--- config.mk ---
export PLATFORM = asap7
export DESIGN_NAME = spring_chain_solver
export DESIGN_NICKNAME = d
export VERILOG_FILES = /design/src/rtl/spring_chain_solver.sv
export SDC_FILE = /design/constraint.sdc
export NUM_CORES = 2
export LEC_CHECK = 0
export BUFFER_PORTS_ARGS = -buffer_cell BUFx4_ASAP7_75t_R
export CORE_UTILIZATION = 45
export CORNER = BC
export DETAILED_ROUTE_END_ITERATION = 8
export PLACE_DENSITY = 0.64
export SETUP_SLACK_MARGIN = 10.0
export SKIP_CTS_REPAIR_TIMING = 1
export SYNTH_ARGS = -nofsm -noshare
export SYNTH_HDL_FRONTEND = slang
export SYNTH_SLANG_ARGS = --single-unit
--- constraint.sdc ---
# times in ps, capacitances in fF
create_clock -name clock -period 1860 [get_ports clock]
set_clock_uncertainty 20 [all_clocks]
set_input_delay 93 -clock clock [delete_from_list [all_inputs] [get_ports clock]]
set_output_delay 93 -clock clock [all_outputs]
set_load 5 [all_outputs]
--- src/rtl/spring_chain_solver.sv ---
// Spring/damper chain integrated by explicit Euler in 2.16 fixed point, one mass per cycle,
// plotting the selected mass's position as one pixel per step over an Avalon master write.
//   state  | meaning
//   IDLE   | waiting; init_we loads a mass, run starts a step
//   CALC   | one mass per cycle into the shadow arrays
//   COMMIT | shadow -> committed arrays, pixel address latched
//   WRITE  | pixel write held until bus_ack
module spring_chain_solver #(
    parameter int          N_MASS     = 4,
    parameter int          WIDTH      = 18,
    parameter logic [31:0] VIDEO_BASE = 32'h0800_0000,
    parameter int          Y_SHIFT    = 12,
    parameter int          Y_OFFSET   = 32,
    parameter logic [7:0]  COLOR      = 8'hFF,
    localparam int         IDX_W      = (N_MASS > 1) ? $clog2(N_MASS) : 1
) (
    input  logic                    clock,
    input  logic                    reset,
    input  logic                    run,
    input  logic [3:0]              dt,
    input  logic signed [WIDTH-1:0] k_m,
    input  logic signed [WIDTH-1:0] kmid_m,
    input  logic signed [WIDTH-1:0] d_m,
    input  logic                    init_we,
    input  logic [IDX_W-1:0]        init_idx,
    input  logic signed [WIDTH-1:0] init_pos,
    input  logic signed [WIDTH-1:0] init_vel,
    input  logic [IDX_W-1:0]        plot_sel,
    input  logic                    bus_ack,
    output logic [31:0]             bus_addr,
    output logic                    bus_write,
    output logic [31:0]             bus_write_data,
    output logic [3:0]              bus_byte_enable,
    output logic                    busy,
    output logic signed [WIDTH-1:0] plot_pos,
    output logic [31:0]             step_count
);

    localparam int FRAC = 16;
    localparam int EW   = WIDTH + 3;
    localparam logic signed [WIDTH-1:0] W_MAX = {1'b0, {(WIDTH-1){1'b1}}};
    localparam logic signed [WIDTH-1:0] W_MIN = {1'b1, {(WIDTH-1){1'b0}}};

    typedef enum logic [1:0] {S_IDLE, S_CALC, S_COMMIT, S_WRITE} state_t;

    state_t state, state_nx;
    logic   init_en, start, calc_en, commit_en, write_done;

    logic signed [WIDTH-1:0] pos    [N_MASS];
    logic signed [WIDTH-1:0] vel    [N_MASS];
    logic signed [WIDTH-1:0] pos_sh [N_MASS];
    logic signed [WIDTH-1:0] vel_sh [N_MASS];
    logic [IDX_W-1:0]        idx;
    logic [9:0]              x_coord;

    function automatic logic signed [WIDTH-1:0] smul(input logic signed [WIDTH-1:0] a,
                                                     input logic signed [WIDTH-1:0] b);
        logic signed [2*WIDTH-1:0] p;
        p = (2*WIDTH)'(a) * (2*WIDTH)'(b);
        return p[FRAC+WIDTH-1:FRAC];
    endfunction

    function automatic logic signed [WIDTH-1:0] sat(input logic signed [EW-1:0] a);
        if (a > EW'(W_MAX))
            return W_MAX;
        else if (a < EW'(W_MIN))
            return W_MIN;
        else
            return a[WIDTH-1:0];
    endfunction

    always_ff @(posedge clock or posedge reset) begin
        if (reset)
            state <= S_IDLE;
        else
            state <= state_nx;
    end

    always_comb begin
        state_nx   = state;
        init_en    = 1'b0;
        start      = 1'b0;
        calc_en    = 1'b0;
        commit_en  = 1'b0;
        write_done = 1'b0;
        case (state)
            S_IDLE: begin
                if (init_we) begin
                    init_en = 1'b1;
                end else if (run) begin
                    start    = 1'b1;
                    state_nx = S_CALC;
                end
            end
            S_CALC: begin
                calc_en = 1'b1;
                if (32'(idx) == 32'(N_MASS - 1))
                    state_nx = S_COMMIT;
            end
            S_COMMIT: begin
                commit_en = 1'b1;
                state_nx  = S_WRITE;
            end
            S_WRITE: begin
                if (bus_ack) begin
                    write_done = 1'b1;
                    state_nx   = S_IDLE;
                end
            end
            default: state_nx = S_IDLE;
        endcase
    end

    // Absent neighbours reuse x_i so their coupling term is exactly zero.
    logic [31:0]             idx_ext;
    logic signed [WIDTH-1:0] x_i, v_i, x_prev, x_next;
    logic signed [WIDTH-1:0] t_k, t_d, t_l, t_r;
    logic signed [EW-1:0]    f_sum, f_sh, v_sum, x_sum;
    logic signed [WIDTH-1:0] pos_nx, vel_nx;

    always_comb begin
        idx_ext = 32'(idx);
        x_i     = pos[idx];
        v_i     = vel[idx];
        x_prev  = (idx_ext != 32'd0) ? pos[idx - 1'b1] : x_i;
        x_next  = (idx_ext < 32'(N_MASS - 1)) ? pos[idx + 1'b1] : x_i;
        t_k     = smul(k_m, x_i);
        t_d     = smul(d_m, v_i);
        t_l     = smul(kmid_m, x_prev - x_i);
        t_r     = smul(kmid_m, x_next - x_i);
        f_sum   = EW'(t_l) + EW'(t_r) - EW'(t_k) - EW'(t_d);
        f_sh    = f_sum >>> dt;
        v_sum   = EW'(v_i) + f_sh;
        x_sum   = EW'(x_i) + (EW'(v_i) >>> dt);
        vel_nx  = sat(v_sum);
        pos_nx  = sat(x_sum);
    end

    logic [IDX_W-1:0]        sel;
    logic signed [WIDTH-1:0] p_new;
    logic signed [31:0]      p_ext, y_raw;
    logic [31:0]             y_cl, addr_nx;

    always_comb begin
        sel   = (32'(plot_sel) < 32'(N_MASS)) ? plot_sel : '0;
        p_new = pos_sh[sel];
        p_ext = 32'(p_new);
        y_raw = (p_ext >>> Y_SHIFT) + Y_OFFSET;
        if (y_raw < 0)
            y_cl = 32'd0;
        else if (y_raw > 479)
            y_cl = 32'd479;
        else
            y_cl = y_raw;
        addr_nx = VIDEO_BASE + 32'(x_coord) + (y_cl << 10);
    end

    always_ff @(posedge clock or posedge reset) begin
        if (reset) begin
            for (int i = 0; i < N_MASS; i++) begin
                pos[i]    <= '0;
                vel[i]    <= '0;
                pos_sh[i] <= '0;
                vel_sh[i] <= '0;
            end
            idx        <= '0;
            x_coord    <= '0;
            step_count <= '0;
            bus_addr   <= '0;
            bus_write  <= 1'b0;
        end else begin
            if (init_en && (32'(init_idx) < 32'(N_MASS))) begin
                pos[init_idx] <= init_pos;
                vel[init_idx] <= init_vel;
            end
            if (start)
                idx <= '0;
            if (calc_en) begin
                pos_sh[idx] <= pos_nx;
                vel_sh[idx] <= vel_nx;
                idx         <= idx + 1'b1;
            end
            if (commit_en) begin
                pos       <= pos_sh;
                vel       <= vel_sh;
                bus_addr  <= addr_nx;
                bus_write <= 1'b1;
            end
            if (write_done) begin
                bus_write  <= 1'b0;
                step_count <= step_count + 32'd1;
                x_coord    <= (x_coord == 10'd639) ? 10'd0 : x_coord + 10'd1;
            end
        end
    end

    assign busy            = (state != S_IDLE);
    assign plot_pos        = pos[sel];
    assign bus_write_data  = {24'b0, COLOR};
    assign bus_byte_enable = 4'b0001;

endmodule

Word-level counts from Yosys, hierarchy flattened
Cells that the tools add are included.
{"block": "word_totals", "reg_bits": 367, "in_bits": 103}
{"block": "op_classes", "n_addsub": 14, "n_mul": 4, "n_lt_le_gt_ge": 14, "eq_ne": 9, "shift": 2, "muxes": 57, "bitwise_logic": 5, "reduce_logical": 9}
{"op": "two-way mux 18 bit", "n": 20}
{"op": "bitwise mux 72 bit", "n": 4}
{"op": "two-way mux 72 bit", "n": 4}
{"op": "binary-select mux 18 bit (select 2 bit)", "n": 6}
{"op": "multiplier 18 x 18 -> 34 bit", "n": 4}
{"op": "demux 18 bit (select 2 bit)", "n": 2}
{"op": "two-way mux 22 bit", "n": 2}
{"op": "adder 18 x 21 -> 21 bit", "n": 2}
{"op": "> comparator 21 x 18 -> 1 bit, second input constant", "n": 2}
{"op": "< comparator 21 x 18 -> 1 bit, second input constant", "n": 2}
{"op": "subtractor 18 bit", "n": 2}
{"op": "adder 29 x 32 -> 32 bit", "n": 1}
{"op": "adder 32 x 1 -> 32 bit, second input constant", "n": 1}
{"op": "adder 28 x 10 -> 29 bit, first input constant", "n": 1}
{"op": ">>> shifter 18 x 4 -> 21 bit", "n": 1}
{"op": ">>> shifter 21 x 4 -> 21 bit", "n": 1}
{"op": "subtractor 20 x 18 -> 21 bit", "n": 1}
{"op": "subtractor 19 x 18 -> 20 bit", "n": 1}
{"op": "adder 18 x 18 -> 19 bit", "n": 1}
{"op": "greater-or-equal comparator 3 bit, second input constant", "n": 5}
{"op": "inverter 2 -> 3 bit", "n": 5}
{"op": "two-way mux 2 bit", "n": 6}
{"op": "two-way mux 1 bit", "n": 11}
{"op": "adder 10 x 1 -> 10 bit, second input constant", "n": 1}
{"op": "other kinds (17)", "n": 28}

Longest topological paths before layout
{"block": "logic_depth", "depth_word": 17, "ltp_mapped": 81}

Least setup slack after synthesis
Ideal clock, no wire load.
{"block": "synth_path", "kind": "reg2reg", "start": "reg idx[0]", "end": "reg vel_sh[18] (netlist bit)", "setup_time_ps": 15.5, "arrival_time_ps": 1736.3, "setup_slack_ps": 88.1, "stages_incl_launch_ff": 79, "n_path_buf": 15, "path_cell_list": "DFFASRHQNx1 > BUFx6f > BUFx12f > BUFx12f > BUFx3 > BUFx3 > BUFx2 > BUFx2 > BUFx2 > BUFx2 > BUFx2 > AND2x2 > AO21x1 > AO21x1 > FAx1 > INVx1 > FAx1 > NAND2x1 > [43 not listed] > BUFx2 > XNOR2x2 > AND5x1 > AOI211x1 > AND3x1 > AOI211x1 > OA211x2 > BUFx2 > XOR2x2 > AND4x1 > AO32x1 > AO21x1 > OA21x2 > AO211x2 > OA31x2 > NOR2x2 > BUFx6f > AOI22x1"}
{"block": "synth_via", "elab_chain_cells": 17, "word_cells_on_any_way": 42, "cone_classes": "add/sub: 8; mul: 4; order compare: 5; shift: 1; mux: 19; bitwise: 3; reduce/logical: 2"}
{"element": "start: declaration", "line_no": "53", "text": "logic [IDX_W-1:0] idx;"}
{"element": "start signal: assignment", "line_no": "181", "text": "idx <= idx + 1'b1;"}
{"element": "subtractor 2 x 1 -> 2 bit or adder 2 x 1 -> 2 bit (tied branches)", "line_no": "125, 126"}
{"element": "inverter 2 -> 3 bit, on equally long branches", "line_no": "125, 126"}
{"element": "binary-select mux 18 bit (select 2 bit), on equally long branches", "line_no": "125, 126"}
{"element": "two-way mux 18 bit, on equally long branches (3 in series)", "line_no": "125, 126"}
{"element": "subtractor 18 bit, on equally long branches", "line_no": "129, 130"}
{"element": "multiplier 18 x 18 -> 34 bit", "line_no": "59", "text": "p = (2*WIDTH)'(a) * (2*WIDTH)'(b);"}
{"element": "adder 18 x 18 -> 19 bit", "line_no": "131", "text": "f_sum = EW'(t_l) + EW'(t_r) - EW'(t_k) - EW'(t_d);"}
{"element": "subtractor 19 x 18 -> 20 bit", "line_no": "131"}
{"element": "subtractor 20 x 18 -> 21 bit", "line_no": "131"}
{"element": ">>> shifter 21 x 4 -> 21 bit", "line_no": "132", "text": "f_sh = f_sum >>> dt;"}
{"element": "adder 18 x 21 -> 21 bit", "line_no": "133", "text": "v_sum = EW'(v_i) + f_sh;"}
{"element": "< comparator 21 x 18 -> 1 bit", "line_no": "66", "text": "else if (a < EW'(W_MIN))"}
{"element": "two-way mux 18 bit", "line_no": "66"}
{"element": "two-way mux 18 bit", "line_no": "64", "text": "if (a > EW'(W_MAX))"}
{"element": "bitwise mux 72 bit *", "line_no": "180", "text": "vel_sh[idx] <= vel_nx;"}
{"element": "end signal: indexed assignment", "line_no": "180"}
{"element": "end: declaration", "line_no": "52", "text": "logic signed [WIDTH-1:0] vel_sh [N_MASS];"}
Mark *: on every way between the ends. The rest lies on a longest branch, timed or not. The select of a mux whose other input is x is not followed.
A chain may end at the register's enable or synchronous reset.

Final worst setup path
{"block": "layout_path", "start": "reg idx[1]", "end": "reg vel_sh[64] (netlist bit)"}
Same word-level chain as after synthesis.

==> results.md <==
Setup path:
- Data on the critical path is required at its endpoint by 1883 ps.
- The library cell appearing most often on the critical path is MAJx2_ASAP7_75t_R.
- The critical path starts at idx[1].
- The arrival time reported for the critical path endpoint is 1823 ps.
- In this run the register-to-register setup slack is 60 ps.
- The largest single stage delay on the critical path is 86 ps.
- The cell type of the slowest stage on the worst timing path is FAx1_ASAP7_75t_R.
- On the critical path the largest part of the delay comes from adder cells.
- The kind of critical path is flip-flop to flip-flop.
- The maximum fanout count along the critical path is 75.
- The launch instance of the worst register-to-register path is idx[1].
- The worst setup path is launched from a flip-flop.
- The buffer and inverter count on the worst path is 8.
- The nature of the critical path endpoint is a flip-flop.

Final layout:
- The post-route core utilization is 46.0%.
- The top cell types in the final layout, fill and taps aside, are 1969 x INVx1_ASAP7_75t_R, 1245 x AND2x2_ASAP7_75t_R, 1160 x FAx1_ASAP7_75t_R.
- The number of antenna diodes in the final layout is 0.
- The layout has 12200 filler cells.
- The fraction of final layout cells sized beyond drive strength 1 is 35.4%.
- In the final design database the tool counted 10600 nets.
- Compared with the post-synthesis result, the final layout area differs by 1.52%.
- The commonest non-fill, non-tap cell in the layout is INVx1_ASAP7_75t_R.
- The finished layout holds 9833 standard cells, fillers aside.

Timing:
- The accumulated negative setup slack is 0 ps.
- The time the worst path needs with I/O delays and setup is 1800 ps.
- Setup repair after global routing left no endpoint under its margin.
- The maximum clock frequency is 0.555 GHz.
- For the pin with the worst max-slew slack, the measured transition is 348 ps.
- Setup violations remaining at the end of the flow were counted as 0.
- The max-slew violation total from the final report is 42.
- Headroom to the max-slew limit came out at -8.87%.
- The period utilization is 96.8%.
- The worst hold slack after final layout is 13.6 ps.
- The hold violation total from the final report came to 0.

Detailed routing:
- Dividing the detail-routed wire length by the instance count gives 2.77 um.
- The via total after detailed routing is 77400.
- Wires add up to 27200 um.
- The via density per instance is 7.87.
- The number of routed nets with antenna violations is 0.
- The first-pass iteration count of the detailed router is 6.
- In the routed design, unresolved DRC markers number 0.
- In this run, the number of DRC markers left after iteration 0 of detailed routing was 1823.

Placement:
- In this run the tool buffered the top-level ports with 171 buffer cells.
- The placed wire-length estimate after detailed placement is 21300 um.
- Counting tap cells, the placed design contains a total of 9800 instances.
- At the end of routability-driven placement, the weighted congestion stood at 0.636.

Floorplanning:
- The width of the die is 50.9 um.
- The floorplan row count is 180.
- The initial cell density of the core is 45.3%.
- The number of ports placed on the die boundary is 223.
- The die covers 2590 um^2.
- The chip height is 50.9 um.
- The area of the core is 2380 um^2.

Logic synthesis:
- The most used flip-flop cell after synthesis is DFFASRHQNx1_ASAP7_75t_R.
- The per-instance average area after synthesis is 0.115 um^2.
- The distinct cell type count of the synthesized netlist is 54.
- The cell area after synthesis is 1080 um^2.
- Of all flip-flops after synthesis, the portion carrying an async set or reset was 100%.
- The number of synthesized register bits is 352.
- The share of the Yosys chip area taken by registers is 12.4%.
- In the synthesized netlist, the number of instances is 9336.
- The total number of yosys warnings is 1.

Worst hold path:
- The worst hold path begins at pos_sh[6].
- The path class of the tightest hold or removal check is flip-flop to flip-flop.

Job:
- The reported max-cap violation count is 0.

Clocking:
- CTS built an H-tree with a depth of 1.
- The clock passes through at most 3 buffers.
- Clock latency on the worst-skew pair, taken at its later pin, is 64 ps.
- The number of clock sinks is 352.
- Clock-pin slew was measured on the worst setup and hold paths at 20 ps.
- The clock buffer count from CTS is 16.
- The cell sitting at the root of the clock tree is a BUFx16f_ASAP7_75t_R.
- TritonCTS built the clock tree.

Outcome:
- The final reports fail on max-slew violations.
- The run finished, with violations left.

Global route:
- The number of global-route vias before repair was 72600.
- The maximum number of pins on one net before global-route repair is 125.
- The first global-routing pass estimated 41400 um of wire.
- The global route total overflow is 0.
- Global routing used 12.5% of the available tracks across all layers.
-- metrics by stage --
| step | instance area, um^2 | worst slack, ps |
|---|---|---|
| after floorplan | 1090 | 88.1 |
| after global placement | 1080 | 88.4 |
| after detailed placement | 1080 | 72.9 |
| after CTS | 1090 | 64.0 |
| after global routing | 1090 | 12.8 |
| final | 1090 | 59.7 |
-- sequential cells by signal (all words and copies together), names as in the netlist --
signal      flops
bus_write       1
x_coord        10
state           2
step_count     32
vel            72
pos_sh         72
vel_sh         72
idx             2
pos            72
bus_addr       17
-- cells in the mapped netlist (4+ instances only) --
cell                     number  area share (%)
OAI22x1_ASAP7_75t_R          10            0.14
BUFx4f_ASAP7_75t_R            5           0.054
OA21x2_ASAP7_75t_R          218             2.1
BUFx3_ASAP7_75t_R            13            0.11
INVx2_ASAP7_75t_R             4           0.022
AO21x2_ASAP7_75t_R            4           0.038
AND3x1_ASAP7_75t_R          226             1.8
NAND3x1_ASAP7_75t_R          35            0.52
AO21x1_ASAP7_75t_R          302             2.5
AOI21x1_ASAP7_75t_R         248             2.7
AND4x1_ASAP7_75t_R           49            0.46
AOI211x1_ASAP7_75t_R         32            0.52
BUFx2_ASAP7_75t_R           582             3.9
OA22x2_ASAP7_75t_R           10            0.14
OR5x1_ASAP7_75t_R             5           0.054
NOR2x2_ASAP7_75t_R            5           0.068
OAI21x1_ASAP7_75t_R          73            0.79
DFFASRHQNx1_ASAP7_75t_R     352              12
XNOR2x2_ASAP7_75t_R         500             7.4
AO221x1_ASAP7_75t_R          29            0.39
NAND2x1_ASAP7_75t_R         554             4.5
OA31x2_ASAP7_75t_R           13            0.26
NOR2x1_ASAP7_75t_R          297             2.4
XOR2x2_ASAP7_75t_R          261             3.9
AO22x1_ASAP7_75t_R           20            0.24
AOI22x1_ASAP7_75t_R          69            0.93
OR2x2_ASAP7_75t_R           182             1.5
OA33x2_ASAP7_75t_R            4           0.054
BUFx6f_ASAP7_75t_R           11            0.15
MAJx2_ASAP7_75t_R           237             2.9
AO32x1_ASAP7_75t_R           32            0.35
OR4x1_ASAP7_75t_R            31            0.29
AND5x1_ASAP7_75t_R            5           0.054
AND2x2_ASAP7_75t_R         1246              10
INVx1_ASAP7_75t_R          1970             8.0
AOI221x1_ASAP7_75t_R          8            0.15
NOR3x1_ASAP7_75t_R           15            0.22
OR3x1_ASAP7_75t_R           146             1.2
AO211x2_ASAP7_75t_R          35            0.76
FAx1_ASAP7_75t_R           1160              22
AO31x2_ASAP7_75t_R           15            0.33
OA211x2_ASAP7_75t_R         305             3.3
-- cell families (layout without fill, tap and decap cells) --
| logic type | Yosys count | in the layout | synth area share, % |
|---|---|---|---|
| flip-flops | 352 | 352 | 12.4 |
| adder cells (fa/ha/maj) | 1397 | 1397 | 24.9 |
| XOR/XNOR | 762 | 762 | 11.4 |
| other | 2 | 403 | 0.00813 |
| AND/OR/NAND/NOR | 2800 | 2800 | 23.3 |
| buffers and inverters | 2589 | 2234 | 12.4 |
| AO/OA/AOI/OAI | 1434 | 1434 | 15.7 |
-- cell type report --
class,count,area (um^2),area share [%]
flip-flops and latches,352,133,12.2
multi-input cells,6393,810,74.1
well taps,451,13.2,1.20
clock buffers,19,7.33,0.671
tie cells,403,17.6,1.61
clock inverters,8,0.919,0.0840
repair buffers,232,23.6,2.16
inverters,1975,86.5,7.91
-- path summary, 6_finish.rpt --
check / to / cells past startpoint
hold reg to reg: pos[6] / 1
hold / removal: pos[6] / 1
max in group asynchronous: vel_sh[64] / 4
min in group asynchronous: step_count[25] / 2
setup reg to reg: vel_sh[64] / 61
setup / recovery: vel_sh[64] / 61
-- routing by layer --
metal	track usage (%)	vias up	wire (um)
M1	-	25800	-
M2	28.4	45600	8970
M3	27.0	5611	14100
M4	3.36	432	3530
M5	1.70	12	609
M6	0.0329	6	11
M7	0.0614	-	19
Power is not shown: default switching activity piles up to over one toggle a cycle in this logic, so the estimate is an artifact.
